This design was run with a modified .lib file in place of the original IHP SG13G2 PDK's. Gate delays, capacitances and power were changed (see the excerpt below), so these are not the results of the original IHP SG13G2. The PDK's .lef, .gds and wire RC files are unchanged.

**src/rtl/math_arbiter_if.sv**
```systemverilog
// -----------------------------------------------------------------------------
// math_arbiter_if
// Groups the two request channels and the response channel of math_arbiter.
//
// Signals:
//   req0_valid/op/a/b  : requester 0 operation (op 0 = A+B, 1 = A-B)
//   req0_ready         : requester 0 accepted this cycle
//   req1_*             : same as req0_* for requester 1
//   rsp_valid          : response available
//   rsp_ready          : consumer accepts the response
//   rsp_id             : requester that issued the operation
//   rsp_result         : 4-bit result, mod 16
//   rsp_carry          : carry-out for add, borrow (A < B unsigned) for sub
//   rsp_ovf            : two's-complement overflow
//
// Modports:
//   master : requesters + response consumer (drive requests, accept responses)
//   slave  : the arbiter (accepts requests, produces responses)
// -----------------------------------------------------------------------------
interface math_arbiter_if;
    logic       req0_valid;
    logic       req0_op;
    logic [3:0] req0_a;
    logic [3:0] req0_b;
    logic       req0_ready;

    logic       req1_valid;
    logic       req1_op;
    logic [3:0] req1_a;
    logic [3:0] req1_b;
    logic       req1_ready;

    logic       rsp_valid;
    logic       rsp_ready;
    logic       rsp_id;
    logic [3:0] rsp_result;
    logic       rsp_carry;
    logic       rsp_ovf;

    modport master (
        output req0_valid, req0_op, req0_a, req0_b,
        input  req0_ready,
        output req1_valid, req1_op, req1_a, req1_b,
        input  req1_ready,
        input  rsp_valid, rsp_id, rsp_result, rsp_carry, rsp_ovf,
        output rsp_ready
    );

    modport slave (
        input  req0_valid, req0_op, req0_a, req0_b,
        output req0_ready,
        input  req1_valid, req1_op, req1_a, req1_b,
        output req1_ready,
        output rsp_valid, rsp_id, rsp_result, rsp_carry, rsp_ovf,
        input  rsp_ready
    );
endinterface

```
**src/rtl/math_arbiter.sv**
```systemverilog
// -----------------------------------------------------------------------------
// math_arbiter
// Round-robin controller sharing one 4-bit add/subtract datapath between two
// requesters. A granted request is latched in IDLE, executed for one cycle in
// EXEC, and its registered result is presented in RESP until the consumer
// takes it.
//
// Parameters:
//   RR_INIT  : requester holding priority after reset (0 or 1)
//
// Ports:
//   clk      : clock, rising edge
//   rst_n    : asynchronous active-low reset
//   bus      : math_arbiter_if.slave (request and response channels)
//   busy     : high whenever the FSM is not in IDLE
//   ops_done : completed-response counter, wraps 255 -> 0
// -----------------------------------------------------------------------------
module math_arbiter #(
    parameter bit RR_INIT = 1'b0
) (
    input  logic                 clk,
    input  logic                 rst_n,
    math_arbiter_if.slave        bus,
    output logic                 busy,
    output logic [7:0]           ops_done
);

    typedef enum logic [1:0] {
        StIdle = 2'd0,
        StExec = 2'd1,
        StResp = 2'd2
    } state_e;

    state_e     state_q, state_d;
    logic       prio_q, prio_d;

    // Operand registers, loaded on accept
    logic       op_q;
    logic       id_q;
    logic [3:0] a_q;
    logic [3:0] b_q;

    // Response registers, loaded at the end of EXEC
    logic       rsp_id_q;
    logic [3:0] rsp_result_q;
    logic       rsp_carry_q;
    logic       rsp_ovf_q;

    logic [7:0] ops_done_q;

    logic       grant0;
    logic       grant1;
    logic       accept;
    logic       rsp_fire;

    // Shared datapath (math_block)
    logic [3:0] mb_b_eff;
    logic [4:0] mb_sum;
    logic [3:0] mb_result;
    logic       mb_carry;
    logic       mb_ovf;

    // -------------------------------------------------------------------------
    // FSM next state, grants and priority update
    // -------------------------------------------------------------------------
    always_comb begin
        state_d  = state_q;
        prio_d   = prio_q;
        grant0   = 1'b0;
        grant1   = 1'b0;
        rsp_fire = 1'b0;

        unique case (state_q)
            StIdle: begin
                // A lone requester wins regardless of prio; on a tie prio decides
                grant0 = bus.req0_valid & (~prio_q | ~bus.req1_valid);
                grant1 = bus.req1_valid & ( prio_q | ~bus.req0_valid);
                if (grant0 | grant1) begin
                    state_d = StExec;
                    // Priority passes to the requester that was not granted
                    prio_d  = grant0;
                end
            end
            StExec: begin
                state_d = StResp;
            end
            StResp: begin
                rsp_fire = bus.rsp_ready;
                if (rsp_fire) begin
                    state_d = StIdle;
                end
            end
            default: begin
                state_d = StIdle;
            end
        endcase
    end

    assign accept = grant0 | grant1;

    always_ff @(posedge clk or negedge rst_n) begin
        if (!rst_n) begin
            state_q <= StIdle;
            prio_q  <= RR_INIT;
        end else begin
            state_q <= state_d;
            prio_q  <= prio_d;
        end
    end

    // -------------------------------------------------------------------------
    // Operand capture
    // -------------------------------------------------------------------------
    always_ff @(posedge clk or negedge rst_n) begin
        if (!rst_n) begin
            op_q <= 1'b0;
            id_q <= 1'b0;
            a_q  <= 4'd0;
            b_q  <= 4'd0;
        end else if (accept) begin
            // grant0 and grant1 are mutually exclusive
            op_q <= grant1 ? bus.req1_op : bus.req0_op;
            id_q <= grant1;
            a_q  <= grant1 ? bus.req1_a  : bus.req0_a;
            b_q  <= grant1 ? bus.req1_b  : bus.req0_b;
        end
    end

    // -------------------------------------------------------------------------
    // math_block: A + B, or A - B computed as A + ~B + 1
    // -------------------------------------------------------------------------
    always_comb begin
        mb_b_eff  = op_q ? ~b_q : b_q;
        mb_sum    = {1'b0, a_q} + {1'b0, mb_b_eff} + {4'd0, op_q};
        mb_result = mb_sum[3:0];
        // For subtract the adder carry-out means "no borrow"
        mb_carry  = op_q ? ~mb_sum[4] : mb_sum[4];
        // Overflow when both addend signs agree and the result sign differs;
        // using ~B for subtract folds the "signs differ" case into the same test
        mb_ovf    = (a_q[3] == mb_b_eff[3]) & (mb_result[3] != a_q[3]);
    end

    // -------------------------------------------------------------------------
    // Response registers: written only at the end of EXEC, so they stay stable
    // through RESP and keep their value after the handshake.
    // -------------------------------------------------------------------------
    always_ff @(posedge clk or negedge rst_n) begin
        if (!rst_n) begin
            rsp_id_q     <= 1'b0;
            rsp_result_q <= 4'd0;
            rsp_carry_q  <= 1'b0;
            rsp_ovf_q    <= 1'b0;
        end else if (state_q == StExec) begin
            rsp_id_q     <= id_q;
            rsp_result_q <= mb_result;
            rsp_carry_q  <= mb_carry;
            rsp_ovf_q    <= mb_ovf;
        end
    end

    always_ff @(posedge clk or negedge rst_n) begin
        if (!rst_n) begin
            ops_done_q <= 8'd0;
        end else if (rsp_fire) begin
            ops_done_q <= ops_done_q + 8'd1;
        end
    end

    // -------------------------------------------------------------------------
    // Outputs
    // -------------------------------------------------------------------------
    assign bus.req0_ready = grant0;
    assign bus.req1_ready = grant1;
    assign bus.rsp_valid  = (state_q == StResp);
    assign bus.rsp_id     = rsp_id_q;
    assign bus.rsp_result = rsp_result_q;
    assign bus.rsp_carry  = rsp_carry_q;
    assign bus.rsp_ovf    = rsp_ovf_q;
    assign busy           = (state_q != StIdle);
    assign ops_done       = ops_done_q;

endmodule

```
**src/flat_wrapper.sv**
```systemverilog
// flat-port wrapper written by rule: the top's interface ports become plain ports
module math_arbiter_flat 
#(
    parameter bit RR_INIT = 1'b0
)
  (clk, rst_n, busy, ops_done, bus_req0_valid, bus_req0_op, bus_req0_a, bus_req0_b, bus_req0_ready, bus_req1_valid, bus_req1_op, bus_req1_a, bus_req1_b, bus_req1_ready, bus_rsp_valid, bus_rsp_id, bus_rsp_result, bus_rsp_carry, bus_rsp_ovf, bus_rsp_ready);
  math_arbiter_if bus_i ();
  input  logic clk;
  input  logic rst_n;
  output logic busy;
  output logic [7:0] ops_done;
  input wire logic [$bits(bus_i.req0_valid)-1:0] bus_req0_valid;
  input wire logic [$bits(bus_i.req0_op)-1:0] bus_req0_op;
  input wire logic [$bits(bus_i.req0_a)-1:0] bus_req0_a;
  input wire logic [$bits(bus_i.req0_b)-1:0] bus_req0_b;
  output wire logic [$bits(bus_i.req0_ready)-1:0] bus_req0_ready;
  input wire logic [$bits(bus_i.req1_valid)-1:0] bus_req1_valid;
  input wire logic [$bits(bus_i.req1_op)-1:0] bus_req1_op;
  input wire logic [$bits(bus_i.req1_a)-1:0] bus_req1_a;
  input wire logic [$bits(bus_i.req1_b)-1:0] bus_req1_b;
  output wire logic [$bits(bus_i.req1_ready)-1:0] bus_req1_ready;
  output wire logic [$bits(bus_i.rsp_valid)-1:0] bus_rsp_valid;
  output wire logic [$bits(bus_i.rsp_id)-1:0] bus_rsp_id;
  output wire logic [$bits(bus_i.rsp_result)-1:0] bus_rsp_result;
  output wire logic [$bits(bus_i.rsp_carry)-1:0] bus_rsp_carry;
  output wire logic [$bits(bus_i.rsp_ovf)-1:0] bus_rsp_ovf;
  input wire logic [$bits(bus_i.rsp_ready)-1:0] bus_rsp_ready;
  assign bus_i.req0_valid = bus_req0_valid;
  assign bus_i.req0_op = bus_req0_op;
  assign bus_i.req0_a = bus_req0_a;
  assign bus_i.req0_b = bus_req0_b;
  assign bus_req0_ready = bus_i.req0_ready;
  assign bus_i.req1_valid = bus_req1_valid;
  assign bus_i.req1_op = bus_req1_op;
  assign bus_i.req1_a = bus_req1_a;
  assign bus_i.req1_b = bus_req1_b;
  assign bus_req1_ready = bus_i.req1_ready;
  assign bus_rsp_valid = bus_i.rsp_valid;
  assign bus_rsp_id = bus_i.rsp_id;
  assign bus_rsp_result = bus_i.rsp_result;
  assign bus_rsp_carry = bus_i.rsp_carry;
  assign bus_rsp_ovf = bus_i.rsp_ovf;
  assign bus_i.rsp_ready = bus_rsp_ready;
  math_arbiter #(.RR_INIT(RR_INIT)) u_core (.clk(clk), .rst_n(rst_n), .bus(bus_i), .busy(busy), .ops_done(ops_done));
endmodule
```
**config.mk**
```make
export PLATFORM = ihp-sg13g2
export DESIGN_NAME = math_arbiter_flat
export DESIGN_NICKNAME = d
export VERILOG_FILES = /design/src/rtl/math_arbiter_if.sv /design/src/rtl/math_arbiter.sv /design/src/flat_wrapper.sv
export SDC_FILE = /design/constraint.sdc
export NUM_CORES = 1
export LEC_CHECK = 0
export CORE_ASPECT_RATIO = 0.75
export CORE_MARGIN = 20
export CORE_UTILIZATION = 52
export CTS_CLUSTER_DIAMETER = 30
export DETAILED_ROUTE_END_ITERATION = 6
export DONT_BUFFER_PORTS = 1
export GPL_TIMING_DRIVEN = 0
export LIB_FILES = /design/modified/sg13g2_stdcell_typ_1p20V_25C.lib
export PLACE_DENSITY_LB_ADDON = 0.2
export REMOVE_ABC_BUFFERS = 1
export SLEW_MARGIN = 30
export SYNTH_ARGS = -nofsm -noshare
export SYNTH_HDL_FRONTEND = slang
export SYNTH_SLANG_ARGS = --single-unit
```
**constraint.sdc**
```tcl
create_clock -name clk -period 2.6 [get_ports clk]
set_input_delay 0.52 -clock clk [delete_from_list [all_inputs] [get_ports clk]]
set_output_delay 0.52 -clock clk [all_outputs]
set_load 0.02 [all_outputs]
```
**ihp-sg13g2_excerpts/config.mk**
```make
# Some lines of ihp-sg13g2/config.mk
# A value set with ?= is a default, which the design's own settings replace.
export DONT_USE_CELLS += \
sg13g2_lgcp_1 \
sg13g2_sighold \
sg13g2_slgcp_1 \
sg13g2_dfrbp_2
export CORE_MARGIN ?= 17.5
export PLACE_DENSITY ?= 0.65
export MIN_ROUTING_LAYER    ?= Metal2
export MAX_ROUTING_LAYER    ?= Metal5
```
**ihp-sg13g2_excerpts/tech.lef**
```lef
# Some lines of ihp-sg13g2/lef/sg13g2_tech.lef
LAYER Metal2
  TYPE ROUTING ;
  DIRECTION VERTICAL ;
  PITCH 0.48 ;
  WIDTH 0.20 ;
END Metal2
LAYER Metal3
  TYPE ROUTING ;
  DIRECTION HORIZONTAL ;
  PITCH 0.42 ;
  WIDTH 0.20 ;
END Metal3
LAYER Metal4
  TYPE ROUTING ;
  DIRECTION VERTICAL ;
  PITCH 0.48 ;
  WIDTH 0.20 ;
END Metal4
LAYER Metal5
  TYPE ROUTING ;
  DIRECTION HORIZONTAL ;
  PITCH 0.42 ;
  WIDTH 0.20 ;
END Metal5
# Some lines of ihp-sg13g2/lef/sg13g2_stdcell.lef
SITE CoreSite
  CLASS CORE ;
  SIZE 0.48 BY 3.78 ;
END CoreSite
```
**ihp-sg13g2_excerpts/setRC.tcl**
```tcl
# Some lines of ihp-sg13g2/setRC.tcl
# Resistance in kohm and capacitance in pF, per um of wire. Final timing uses extracted values instead.
set_layer_rc -layer Metal2 -resistance 2.53519E-03 -capacitance 1.69121E-04
set_layer_rc -layer Metal3 -resistance 1.54329E-03 -capacitance 1.82832E-04
set_layer_rc -layer Metal4 -resistance 6.31424E-04 -capacitance 1.66454E-04
set_layer_rc -layer Metal5 -resistance 6.84051E-04 -capacitance 8.57431E-05
set_wire_rc -signal -resistance 2.07259E-03 -capacitance 1.73072E-04
set_wire_rc -clock -resistance 2.48603E-03 -capacitance 1.44812E-04
```
**ihp-sg13g2_excerpts/modified/cells.lib**
```liberty
/* modified .lib (not the original values) */
/* An excerpt, not the whole library; the values are the modified ones that the flow read. It holds,
   for a selection of cell families, the type with the most instances after synthesis. It also
   covers part of the worst setup path after synthesis. Delay tables are given for some arcs of that
   path, cut to the rows and columns near its slews and loads. Where several tables fit an arc's
   edges, the slowest sets its delay; tables that set no delay on this path are left out. Further
   tables are examples, with their first few index points only. Other cells, attributes and tables
   are omitted. */
/* /design/modified/sg13g2_stdcell_typ_1p20V_25C.lib (modified) */
library (sg13g2_stdcell_typ_1p20V_25C) {
  delay_model : table_lookup;
  capacitive_load_unit (1,pf);
  leakage_power_unit : "1pW";
  time_unit : "1ns";
  voltage_unit : "1V";
  input_threshold_pct_fall : 50;
  input_threshold_pct_rise : 50;
  nom_voltage : 1.2;
  output_threshold_pct_fall : 50;
  output_threshold_pct_rise : 50;
  slew_lower_threshold_pct_fall : 20;
  slew_lower_threshold_pct_rise : 20;
  slew_upper_threshold_pct_fall : 80;
  slew_upper_threshold_pct_rise : 80;
  power_lut_template (POWER_7x7ds1) {
    variable_1 : input_transition_time;
    variable_2 : total_output_net_capacitance;
  }
  lu_table_template (TIMING_DELAY_7x7ds1) {
    variable_1 : input_net_transition;
    variable_2 : total_output_net_capacitance;
  }
  power_lut_template (passive_POWER_7x1ds1) {
    variable_1 : input_transition_time;
  }
  cell (sg13g2_a21o_1) {
    area : 12.7008;
    cell_leakage_power : 132.969;
    pin (X) {
      direction : "output";
      function : "((A1*A2)+B1)";
    }
    pin (A1) {
      direction : "input";
      capacitance : 0.00282628;
      rise_capacitance : 0.00281838;
      fall_capacitance : 0.0028342;
    }
    pin (A2) {
      direction : "input";
      capacitance : 0.00291963;
      rise_capacitance : 0.00296545;
      fall_capacitance : 0.00287381;
    }
    pin (B1) {
      direction : "input";
      capacitance : 0.0027369;
      rise_capacitance : 0.0028038;
      fall_capacitance : 0.00267;
    }
  }
  cell (sg13g2_a21oi_2) {
    area : 14.5152;
    pin (Y) {
      direction : "output";
      function : "!((A1*A2)+B1)";
      timing () {
        related_pin : "A2";
        timing_sense : negative_unate;
        timing_type : combinational;
        cell_rise (TIMING_DELAY_7x7ds1) {
          index_1 ("0.174, 0.3294, 0.6408");
          index_2 ("0.001, 0.0468, 0.078");
          values ( \
            "0.109661, 0.286162, 0.392165", \
            "0.13345, 0.343198, 0.455868", \
            "0.161663, 0.434382, 0.564958" \
          );
        }
      }
    }
    pin (A1) {
      direction : "input";
      capacitance : 0.00604556;
      rise_capacitance : 0.00598843;
      fall_capacitance : 0.00610268;
    }
    pin (A2) {
      direction : "input";
      capacitance : 0.00632349;
      rise_capacitance : 0.00641821;
      fall_capacitance : 0.00622877;
    }
    pin (B1) {
      direction : "input";
      capacitance : 0.00586571;
      rise_capacitance : 0.00601292;
      fall_capacitance : 0.0057185;
    }
  }
  cell (sg13g2_and2_1) {
    area : 9.072;
    cell_leakage_power : 115.592;
    pin (X) {
      direction : "output";
      function : "(A*B)";
    }
    pin (A) {
      direction : "input";
      capacitance : 0.00381384;
      rise_capacitance : 0.00381655;
      fall_capacitance : 0.00381111;
    }
    pin (B) {
      direction : "input";
      capacitance : 0.00380418;
      rise_capacitance : 0.00388425;
      fall_capacitance : 0.00372411;
    }
  }
  cell (sg13g2_and2_2) {
    area : 10.8864;
    pin (X) {
      direction : "output";
      function : "(A*B)";
      timing () {
        related_pin : "B";
        timing_sense : positive_unate;
        timing_type : combinational;
        cell_fall (TIMING_DELAY_7x7ds1) {
          index_1 ("0.0186, 0.0966");
          index_2 ("0.001, 0.0468, 0.078");
          values ( \
            "0.0901414, 0.168397, 0.211397", \
            "0.138117, 0.217422, 0.260466" \
          );
        }
      }
    }
    pin (A) {
      direction : "input";
      capacitance : 0.00380796;
      rise_capacitance : 0.00381396;
      fall_capacitance : 0.00380195;
    }
    pin (B) {
      direction : "input";
      capacitance : 0.00382983;
      rise_capacitance : 0.00391712;
      fall_capacitance : 0.00374254;
    }
  }
  cell (sg13g2_buf_1) {
    area : 7.2576;
    cell_leakage_power : 73.9124;
    pin (X) {
      direction : "output";
      function : "A";
    }
    pin (A) {
      direction : "input";
      capacitance : 0.00339508;
      rise_capacitance : 0.0034391;
      fall_capacitance : 0.00335108;
    }
  }
  cell (sg13g2_buf_8) {
    area : 23.5872;
    pin (X) {
      direction : "output";
      function : "A";
      timing () {
        related_pin : "A";
        timing_sense : positive_unate;
        timing_type : combinational;
        cell_fall (TIMING_DELAY_7x7ds1) {
          index_1 ("0.0186, 0.0966");
          index_2 ("0.001, 0.1872, 0.312");
          values ( \
            "0.078801, 0.16073, 0.205377", \
            "0.125247, 0.208689, 0.253411" \
          );
        }
      }
    }
    pin (A) {
      direction : "input";
      capacitance : 0.0128487;
      rise_capacitance : 0.0130633;
      fall_capacitance : 0.0126341;
    }
  }
  cell (sg13g2_dfrbpq_1) {
    area : 48.9888;
    cell_leakage_power : 530.937;
    pin (Q) {
      direction : "output";
      function : "IQ";
      timing () {
        related_pin : "CLK";
        timing_sense : non_unate;
        timing_type : rising_edge;
        cell_fall (TIMING_DELAY_7x7ds1) {
          index_1 ("0.0186, 0.0966");
          index_2 ("0.001, 0.0234, 0.039");
          values ( \
            "0.242227, 0.328315, 0.382658", \
            "0.301274, 0.387559, 0.442117" \
          );
        }
      }
    }
    pin (CLK) {
      direction : "input";
      capacitance : 0.00379446;
      rise_capacitance : 0.00406801;
      fall_capacitance : 0.00347532;
      internal_power () {
        rise_power (passive_POWER_7x1ds1) {
          index_1 ("0.0186, 0.0966, 0.174");
          values ( \
            "0.00938978, 0.00906142, 0.00908386" \
          );
        }
      }
    }
    pin (D) {
      direction : "input";
      capacitance : 0.00194488;
      rise_capacitance : 0.00193106;
      fall_capacitance : 0.00195872;
    }
    pin (RESET_B) {
      direction : "input";
      capacitance : 0.00696872;
      rise_capacitance : 0.00698233;
      fall_capacitance : 0.00695738;
    }
    ff (IQ,IQN) {
      clear : "RESET_B'";
      clocked_on : "CLK";
      next_state : "D";
    }
  }
  cell (sg13g2_inv_1) {
    area : 5.4432;
    cell_leakage_power : 45.9923;
    pin (Y) {
      direction : "output";
      function : "!(A)";
      timing () {
        related_pin : "A";
        timing_sense : negative_unate;
        timing_type : combinational;
        cell_rise (TIMING_DELAY_7x7ds1) {
          index_1 ("0.0186, 0.0966, 0.174");
          index_2 ("0.001, 0.0234");
          values ( \
            "0.0316696, 0.130741", \
            "0.0613434, 0.196164", \
            "0.0761673, 0.247986" \
          );
        }
      }
    }
    pin (A) {
      direction : "input";
      capacitance : 0.00398576;
      rise_capacitance : 0.00405769;
      fall_capacitance : 0.00391384;
    }
  }
  cell (sg13g2_mux2_1) {
    area : 18.144;
    cell_leakage_power : 192.144;
    pin (X) {
      direction : "output";
      function : "(!S*A0)+(S*A1)";
      timing () {
        related_pin : "S";
        timing_sense : negative_unate;
        timing_type : combinational;
        when : "(A0 * !A1)";
        cell_fall (TIMING_DELAY_7x7ds1) {
          index_1 ("0.0966, 0.174, 0.3294");
          index_2 ("0.001, 0.0234");
          values ( \
            "0.239069, 0.330816", \
            "0.26864, 0.360223", \
            "0.311057, 0.402771" \
          );
        }
      }
      internal_power () {
        related_pin : "S";
        rise_power (POWER_7x7ds1) {
          index_1 ("0.0186, 0.0966, 0.174");
          index_2 ("0.001, 0.0234");
          values ( \
            "0.00526453, 0.00548527", \
            "0.00521155, 0.0054211", \
            "0.00519345, 0.00536194" \
          );
        }
      }
    }
    pin (A0) {
      direction : "input";
      capacitance : 0.00278055;
      rise_capacitance : 0.00282301;
      fall_capacitance : 0.00273808;
    }
    pin (A1) {
      direction : "input";
      capacitance : 0.00288461;
      rise_capacitance : 0.0029269;
      fall_capacitance : 0.00284232;
    }
    pin (S) {
      direction : "input";
      capacitance : 0.00505031;
      rise_capacitance : 0.00509659;
      fall_capacitance : 0.00500403;
    }
  }
  cell (sg13g2_nand2_1) {
    area : 7.2576;
    cell_leakage_power : 88.5577;
    pin (Y) {
      direction : "output";
      function : "!(A*B)";
    }
    pin (A) {
      direction : "input";
      capacitance : 0.00349198;
      rise_capacitance : 0.00354244;
      fall_capacitance : 0.00344151;
    }
    pin (B) {
      direction : "input";
      capacitance : 0.00360353;
      rise_capacitance : 0.0037462;
      fall_capacitance : 0.00346084;
    }
  }
  cell (sg13g2_nand4_1) {
    area : 10.8864;
    pin (Y) {
      direction : "output";
      function : "!(A*B*C*D)";
      timing () {
        related_pin : "B";
        timing_sense : negative_unate;
        timing_type : combinational;
        cell_fall (TIMING_DELAY_7x7ds1) {
          index_1 ("0.0966, 0.174");
          index_2 ("0.001, 0.0234");
          values ( \
            "0.164107, 0.47527", \
            "0.195256, 0.526596" \
          );
        }
      }
    }
    pin (A) {
      direction : "input";
      capacitance : 0.00347395;
      rise_capacitance : 0.00351199;
      fall_capacitance : 0.00343589;
    }
    pin (B) {
      direction : "input";
      capacitance : 0.00364251;
      rise_capacitance : 0.00375945;
      fall_capacitance : 0.00352556;
    }
    pin (C) {
      direction : "input";
      capacitance : 0.00366517;
      rise_capacitance : 0.00379749;
      fall_capacitance : 0.00353286;
    }
    pin (D) {
      direction : "input";
      capacitance : 0.0036292;
      rise_capacitance : 0.00377674;
      fall_capacitance : 0.00348168;
    }
  }
  cell (sg13g2_nor2b_1) {
    area : 9.072;
    cell_leakage_power : 174.546;
    pin (Y) {
      direction : "output";
      function : "!(A+!B_N)";
      timing () {
        related_pin : "A";
        timing_sense : negative_unate;
        timing_type : combinational;
        cell_rise (TIMING_DELAY_7x7ds1) {
          index_1 ("0.0186, 0.0966");
          index_2 ("0.001, 0.0234, 0.039");
          values ( \
            "0.0381478, 0.181535, 0.278916", \
            "0.0629144, 0.219629, 0.317134" \
          );
        }
      }
    }
    pin (A) {
      direction : "input";
      capacitance : 0.00409287;
      rise_capacitance : 0.00419633;
      fall_capacitance : 0.00398941;
    }
    pin (B_N) {
      direction : "input";
      capacitance : 0.0031723;
      rise_capacitance : 0.00321458;
      fall_capacitance : 0.00313004;
    }
  }
  cell (sg13g2_o21ai_1) {
    area : 9.072;
    cell_leakage_power : 160.833;
    pin (Y) {
      direction : "output";
      function : "!((A1+A2)*B1)";
      timing () {
        related_pin : "A2";
        timing_sense : negative_unate;
        timing_type : combinational;
        cell_rise (TIMING_DELAY_7x7ds1) {
          index_1 ("0.0186, 0.0966, 0.174");
          index_2 ("0.001, 0.0234");
          values ( \
            "0.0900651, 0.333201", \
            "0.135362, 0.388068", \
            "0.167155, 0.441664" \
          );
        }
      }
    }
    pin (A1) {
      direction : "input";
      capacitance : 0.00384357;
      rise_capacitance : 0.00394917;
      fall_capacitance : 0.00373797;
    }
    pin (A2) {
      direction : "input";
      capacitance : 0.00380828;
      rise_capacitance : 0.0040214;
      fall_capacitance : 0.00359517;
    }
    pin (B1) {
      direction : "input";
      capacitance : 0.00365898;
      rise_capacitance : 0.00376157;
      fall_capacitance : 0.00355639;
    }
  }
  cell (sg13g2_or2_1) {
    area : 9.072;
    cell_leakage_power : 113.746;
    pin (X) {
      direction : "output";
      function : "(A+B)";
      timing () {
        related_pin : "A";
        timing_sense : positive_unate;
        timing_type : combinational;
        cell_rise (TIMING_DELAY_7x7ds1) {
          index_1 ("0.0186, 0.0966, 0.174");
          index_2 ("0.001, 0.0234");
          values ( \
            "0.0721494, 0.156596", \
            "0.119719, 0.204836", \
            "0.150396, 0.236626" \
          );
        }
      }
    }
    pin (A) {
      direction : "input";
      capacitance : 0.00244406;
      rise_capacitance : 0.00243471;
      fall_capacitance : 0.00245341;
    }
    pin (B) {
      direction : "input";
      capacitance : 0.00227415;
      rise_capacitance : 0.00232547;
      fall_capacitance : 0.00222282;
    }
  }
  cell (sg13g2_xnor2_1) {
    area : 14.5152;
    cell_leakage_power : 255.145;
    pin (Y) {
      direction : "output";
      function : "!(A^B)";
      timing () {
        related_pin : "A";
        timing_sense : non_unate;
        timing_type : combinational;
        cell_rise (TIMING_DELAY_7x7ds1) {
          index_1 ("0.0186, 0.0966");
          index_2 ("0.001, 0.0234");
          values ( \
            "0.0685391, 0.234883", \
            "0.103242, 0.275415" \
          );
        }
      }
      internal_power () {
        related_pin : "B";
        rise_power (POWER_7x7ds1) {
          index_1 ("0.0186, 0.0966");
          index_2 ("0.001, 0.0234");
          values ( \
            "0.0046137, 0.00459453", \
            "0.00441813, 0.00450957" \
          );
        }
      }
    }
    pin (A) {
      direction : "input";
      capacitance : 0.00758942;
      rise_capacitance : 0.00763422;
      fall_capacitance : 0.00754461;
    }
    pin (B) {
      direction : "input";
      capacitance : 0.00686922;
      rise_capacitance : 0.00689797;
      fall_capacitance : 0.00684046;
    }
  }
}
```
The following results are with the modified .lib, not the original.
## After elaboration in Yosys (flattened, before gate mapping)

Index checks and enable logic that the tools add are counted.

- Add/subtract/negate cells: 3
- Eq/ne operators: 6
- Multiplexer cells: 11
- Bitwise operators: 12
- Reductions and logical operators: 4

Operator list:

| kind | number |
|---|---|
| 4-bit 2-to-1 mux | 3 |
| 8-bit by 1-bit adder with 8-bit output (second input constant) | 1 |
| 2-bit one-hot mux with 3 select lines | 1 |
| 4-bit by 4-bit adder with 5-bit output | 1 |
| 5-bit by 1-bit adder with 5-bit output | 1 |
| 1-bit 2-to-1 mux | 5 |
| 2-bit 2-to-1 mux | 2 |
| 2-bit by 1-bit != test with 1-bit output (second input constant) | 2 |
| 1-bit inverter | 4 |
| 4-bit inverter | 1 |
| 1-bit OR | 4 |
| 2-bit AND reduction | 2 |
| 1-bit AND | 3 |
| 2-bit by 1-bit == test with 1-bit output (second input constant) | 1 |
| 2-bit == test (second input constant) | 1 |
| 2-bit zero test | 1 |
| 2-bit nonzero test | 1 |
| 1-bit == test | 1 |
| 1-bit != test | 1 |

- Register bits after elaboration: 28
- Input port bits: 23
- Output and inout port bits: 19
- Word-level logic and storage cells: 47

## Logic depth before layout (Yosys ltp)

- Depth in word-level cells: 6
- Depth in mapped cells: 7
- Depth with buffers taken out: 6

## Least setup slack after synthesis

Ideal clock, no wire load.

- Path kind: flip-flop to flip-flop
- Start point: register u_core.b_q[0]
- End point: register u_core.rsp_ovf_q, in the netlist u_core.bus.rsp_ovf
- Setup time: 0.225 ns
- Data arrival time: 1.647 ns
- Path slack: 0.728 ns
- Stages on the path, launching flop included: 8
- Path buffers: 1
- Period minus slack after synthesis: 1.872 ns
- Path through: dfrbpq_1 buf_8 and2_2 o21ai_1 nand4_1 a21oi_2 mux2_1 o21ai_1

- Longest elaborated chain between the ends: 6

RTL lines:

| element | RTL line | RTL |
|---|---|---|
| start, declared | math_arbiter.sv:41 | `logic [3:0] b_q;` |
| start signal, assigned | math_arbiter.sv:125 | `b_q <= grant1 ? bus.req1_b : bus.req0_b;` |
| 4-bit inverter | math_arbiter.sv:133 | `mb_b_eff = op_q ? ~b_q : b_q;` |
| 4-bit 2-to-1 mux (*) | math_arbiter.sv:133 |  |
| 4-bit by 4-bit adder with 5-bit output (*) | math_arbiter.sv:134 | `mb_sum = {1'b0, a_q} + {1'b0, mb_b_eff} + {4'd0, op_q};` |
| 5-bit by 1-bit adder with 5-bit output (*) | math_arbiter.sv:134 |  |
| 1-bit != test (*) | math_arbiter.sv:140 | `mb_ovf = (a_q[3] == mb_b_eff[3]) & (mb_result[3] != a_q[3]);` |
| 1-bit AND (*) | math_arbiter.sv:140 |  |
| end signal, assigned | math_arbiter.sv:157 | `rsp_ovf_q <= mb_ovf;` |
| end, declared | math_arbiter.sv:47 | `logic rsp_ovf_q;` |

Every way passes the cells marked *; elsewhere a longest branch is shown, timed or not.
A chain may end at the register's enable or synchronous reset.

## Worst setup path after layout

Same ends and word-level chain as after synthesis.

## Use of the excerpt's cells after synthesis

Cells by type:

| cell | number | total area (sq um) |
|---|---|---|
| dfrbpq_1 | 28 | 1371.7 |
| mux2_1 | 18 | 326.6 |
| nand2_1 | 17 | 123.4 |
| o21ai_1 | 13 | 117.9 |
| xnor2_1 | 12 | 174.2 |
| inv_1 | 7 | 38.1 |
| a21o_1 | 5 | 63.5 |
| nor2b_1 | 4 | 36.3 |
| buf_1 | 4 | 29.0 |
| and2_1 | 3 | 27.2 |
| nand4_1 | 2 | 21.8 |
| or2_1 | 2 | 18.1 |
| buf_8 | 1 | 23.6 |
| a21oi_2 | 1 | 14.5 |
| and2_2 | 1 | 10.9 |
| types not in the excerpt (13) | 35 | 377.3 |
| total | 153 | 2774.1 |

## Worst setup path after synthesis, arc by arc

Ideal clock, no wire load.

- Path kind: flip-flop to flip-flop
- Launch clock arrival: 0.0000 ns

Arc by arc:

| cell | pins | edge in and out | input slew (ns) | load capacitance (pF) | cell delay (ns) | output arrival (ns) |
|---|---|---|---|---|---|---|
| dfrbpq_1 | CLK -> Q | rise -> fall | 0.0000 | 0.0155 | 0.2839 | 0.2839 |
| buf_8 | A -> X | fall -> fall | 0.0880 | 0.0363 | 0.1360 | 0.4198 |
| and2_2 | B -> X | fall -> fall | 0.0390 | 0.0073 | 0.1135 | 0.5333 |
| o21ai_1 | A1 -> Y | fall -> rise | 0.0385 | 0.0073 | 0.1823 | 0.7157 |
| nand4_1 | B -> Y | rise -> fall | 0.1734 | 0.0126 | 0.3660 | 1.0816 |
| a21oi_2 | A2 -> Y | fall -> rise | 0.3103 | 0.0127 | 0.1832 | 1.2648 |
| mux2_1 | S -> X | rise -> fall | 0.1257 | 0.0036 | 0.2608 | 1.5257 |
| o21ai_1 | A2 -> Y | fall -> rise | 0.0545 | 0.0019 | 0.1212 | 1.6469 |

- Data arrival time: 1.6469 ns
- Data required time: 2.3747 ns
- Path slack: 0.7278 ns

The following results are with the modified .lib, not the original.
==> results.cfg <==
[clock_tree]
htree_levels = 2
post_cts_resized = 0
cts-buffers-inserted = 5
cts_tree = built
postCtsSetupBuffers = 0
clock_sinks = 28
cts_hold_buffers = 0
cts_root_buf = buf_4
cts_buffer_depth = 2
clk_pin_slew_ns = 0.07
clk_latency_ns = 0.27

[place]
io_buffers = 0
gp_congestion = 0.5313
dpl.hpwl_mm = 3.512

[critical_path]
reg2reg_from = u_core.b_q[0]
critPathKind = reg2reg
path_max_fanout = 8
cpMaxStageDelayCell = nand4_1
critPathLaunchType = flip-flop
crit_path_end = u_core.bus.rsp_ovf
r2r_slack_ns = 0.33
cp.arrival_ns = 2.31
worst-path-buf-inv = 1
cp-end-kind = flip-flop
r2r-end = u_core.bus.rsp_ovf
cpPeakStageDelay_ns = 0.39
cp_num_cells = 7
cp_cell_sequence = buf_1, nand2b_1, a22oi_1, nand4_1, a21oi_2, mux2_1, o21ai_1
cp_top_family = simple AND/OR/NAND/NOR gates
critical_path_required_ns = 2.64
reg2reg_depth = 7
startpoint = u_core.b_q[0]

[grt]
grt_use_metal4_pct = 0
grt.busiest_layer = Metal2
antenna_found_initial = 0
overflow = 0
grt_use_metal3_pct = 7.561
grt_pass1_vias = 1048
grtUsageTotal_pct = 4.840
grt_max_degree = 29
grtUsagemetal2_pct = 12.44
grt_pass1_wl_mm = 7.048

[synthesis]
synth_common_cells = 28 x dfrbpq_1, 18 x mux2_1, 17 x nand2_1
synth.most_common_cell = dfrbpq_1
synth-main-ff-cell = dfrbpq_1
yosysUniqueCellTypes = 28
synthCells = 153
synth_top_area_share_pct = 49.45
synthTopCellsByArea = dfrbpq_1 49%, mux2_1 12%, xnor2_1 6.3%, nand2_1 4.4%, o21ai_1 4.3%
synth_area_um2 = 2774
yosysTopAreaCell = dfrbpq_1
ys_ff_latch = 28
yosysSeqAreaShare_pct = 49.45
synth_warnings = 1
avgSynthCellArea_um2 = 18.13

[timing]
drv_fanout = 0
finalCritPeriodShare_pct = 87.19
final_max_slew_viol_count = 0
worst_pin_slew_ns = 0.4266
rsz0062_at_grt = false
post-route-min-period_ns = 2.267
relSlewSlack_pct = 82.99
finalSetupTns_ns = 0
skew_ns = 0.003422
fmax_mhz = 441.1
hold_viol_final = 0
setup_viol = 0

[routing]
routed_wl_mm = 4.432
postRouteAntennaNets = 0
first_pass_iters = 4
dr.first_iter.drc_count = 67
num_vias = 1010
vias_per_cell = 6.273
detail_route.wl_per_cell_um = 27.53
route.detailed.drc = 0

[job]
maxCapViolations = 0

[die]
pin_count = 42
die_w_um = 124.3
core-area_um2 = 5080
fp.dieH_um = 103.3
initial_utilization_pct = 54.61
nWellTaps = 0
std_cell_rows = 16
die-area_um2 = 12840

[finish]
drive_above_1_share_pct = 6.211
fin_util_pct = 56.14
diodes = 0
area_growth_pct = 2.812
num-nets-final = 186

[power_and_ir_drop]
powerDensity_nw_per_um2 = 580.5
irDropWorstVdd_mv = 3.929
leakage_uw = 0.1293

[hold_path]
min_path_type = in2reg

[outcome]
outcome = finished clean
## cell families after synthesis
logic type	synth area share [%]
flip-flops	49.45
AND/OR/NAND/NOR	16.09
multiplexers	11.77
buffers and inverters	3.270
AO/OA/AOI/OAI	10.53
XOR/XNOR	8.895
## final cells by class
| class | count | area [µm²] |
|---|---|---|
| inverters | 7 | 38.10 |
| repair buffers | 8 | 58.06 |
| flip-flops and latches | 28 | 1372 |
| fillers | 275 | 2228 |
| multi-input cells | 113 | 1312 |
| clock buffers | 5 | 72.58 |
## cell usage in the layout, fill, tap and decap left out, drive strengths merged
master   n
nor4     1
a21o     5
nand3b   1
nand2b   6
buf     13
nor2b    6
xor2     5
a221oi   2
and2     4
mux2    18
xnor2   12
dfrbpq  28
nor2     2
a21oi    6
nand4    2
a22oi    2
inv      7
o21ai   13
nor3     1
nand3    5
and3     2
nand2   17
or2      3
## worst min-delay path by stage
| stage | from | end | slack [ns] | cells after the start |
|---|---|---|---|---|
| 5_1_grt | bus_rsp_ready | u_core.state_q[1] | 0.38 | 1 |
| 4_1_cts | bus_rsp_ready | u_core.state_q[1] | 0.38 | 1 |
| 6_report | bus_rsp_ready | u_core.state_q[1] | 0.38 | 1 |
| 3_5_place_dp | u_core.prio_q | u_core.prio_q | 0.48 | 1 |
| 3_3_place_gp | u_core.prio_q | u_core.prio_q | 0.46 | 1 |
| 2_1_floorplan | u_core.id_q | u_core.id_q | 0.45 | 2 |
## state kept, by name, summed over array words and instances (netlist names)
register,flops
u_core.a_q,4
u_core.b_q,4
u_core.bus.rsp_carry,1
u_core.bus.rsp_id,1
u_core.bus.rsp_ovf,1
u_core.bus.rsp_result,4
u_core.id_q,1
u_core.op_q,1
u_core.ops_done,8
u_core.prio_q,1
u_core.state_q,2
## per-layer routing
metal / vias to the layer above / wire [µm]
Metal1: 565 / -
Metal2: 431 / 2369
Metal3: 14 / 2031
Metal4: 0 / 31
Metal5: - / 0
## where the power goes
group | switching (µW) | total, µW | internal (µW)
Combinational | 364 | 592 | 228
Sequential | 181 | 895 | 714
Clock | 105 | 168 | 63.6
## stage by stage
stage	power (µW)	cells	area (µm²)	setup WS [ns]	hold slack (ns)
2_1_floorplan	1355	148	2722	0.5020	0.4471
5_1_grt	1771	161	2852	0.1748	0.3799
6_report	1656	161	2852	0.3331	0.3847
3_3_place_gp	1457	148	2722	0.1926	0.4608
4_1_cts	1671	161	2852	0.3085	0.3780
3_5_place_dp	1505	156	2780	0.4007	0.4782
(Power assumes the default switching activity.)
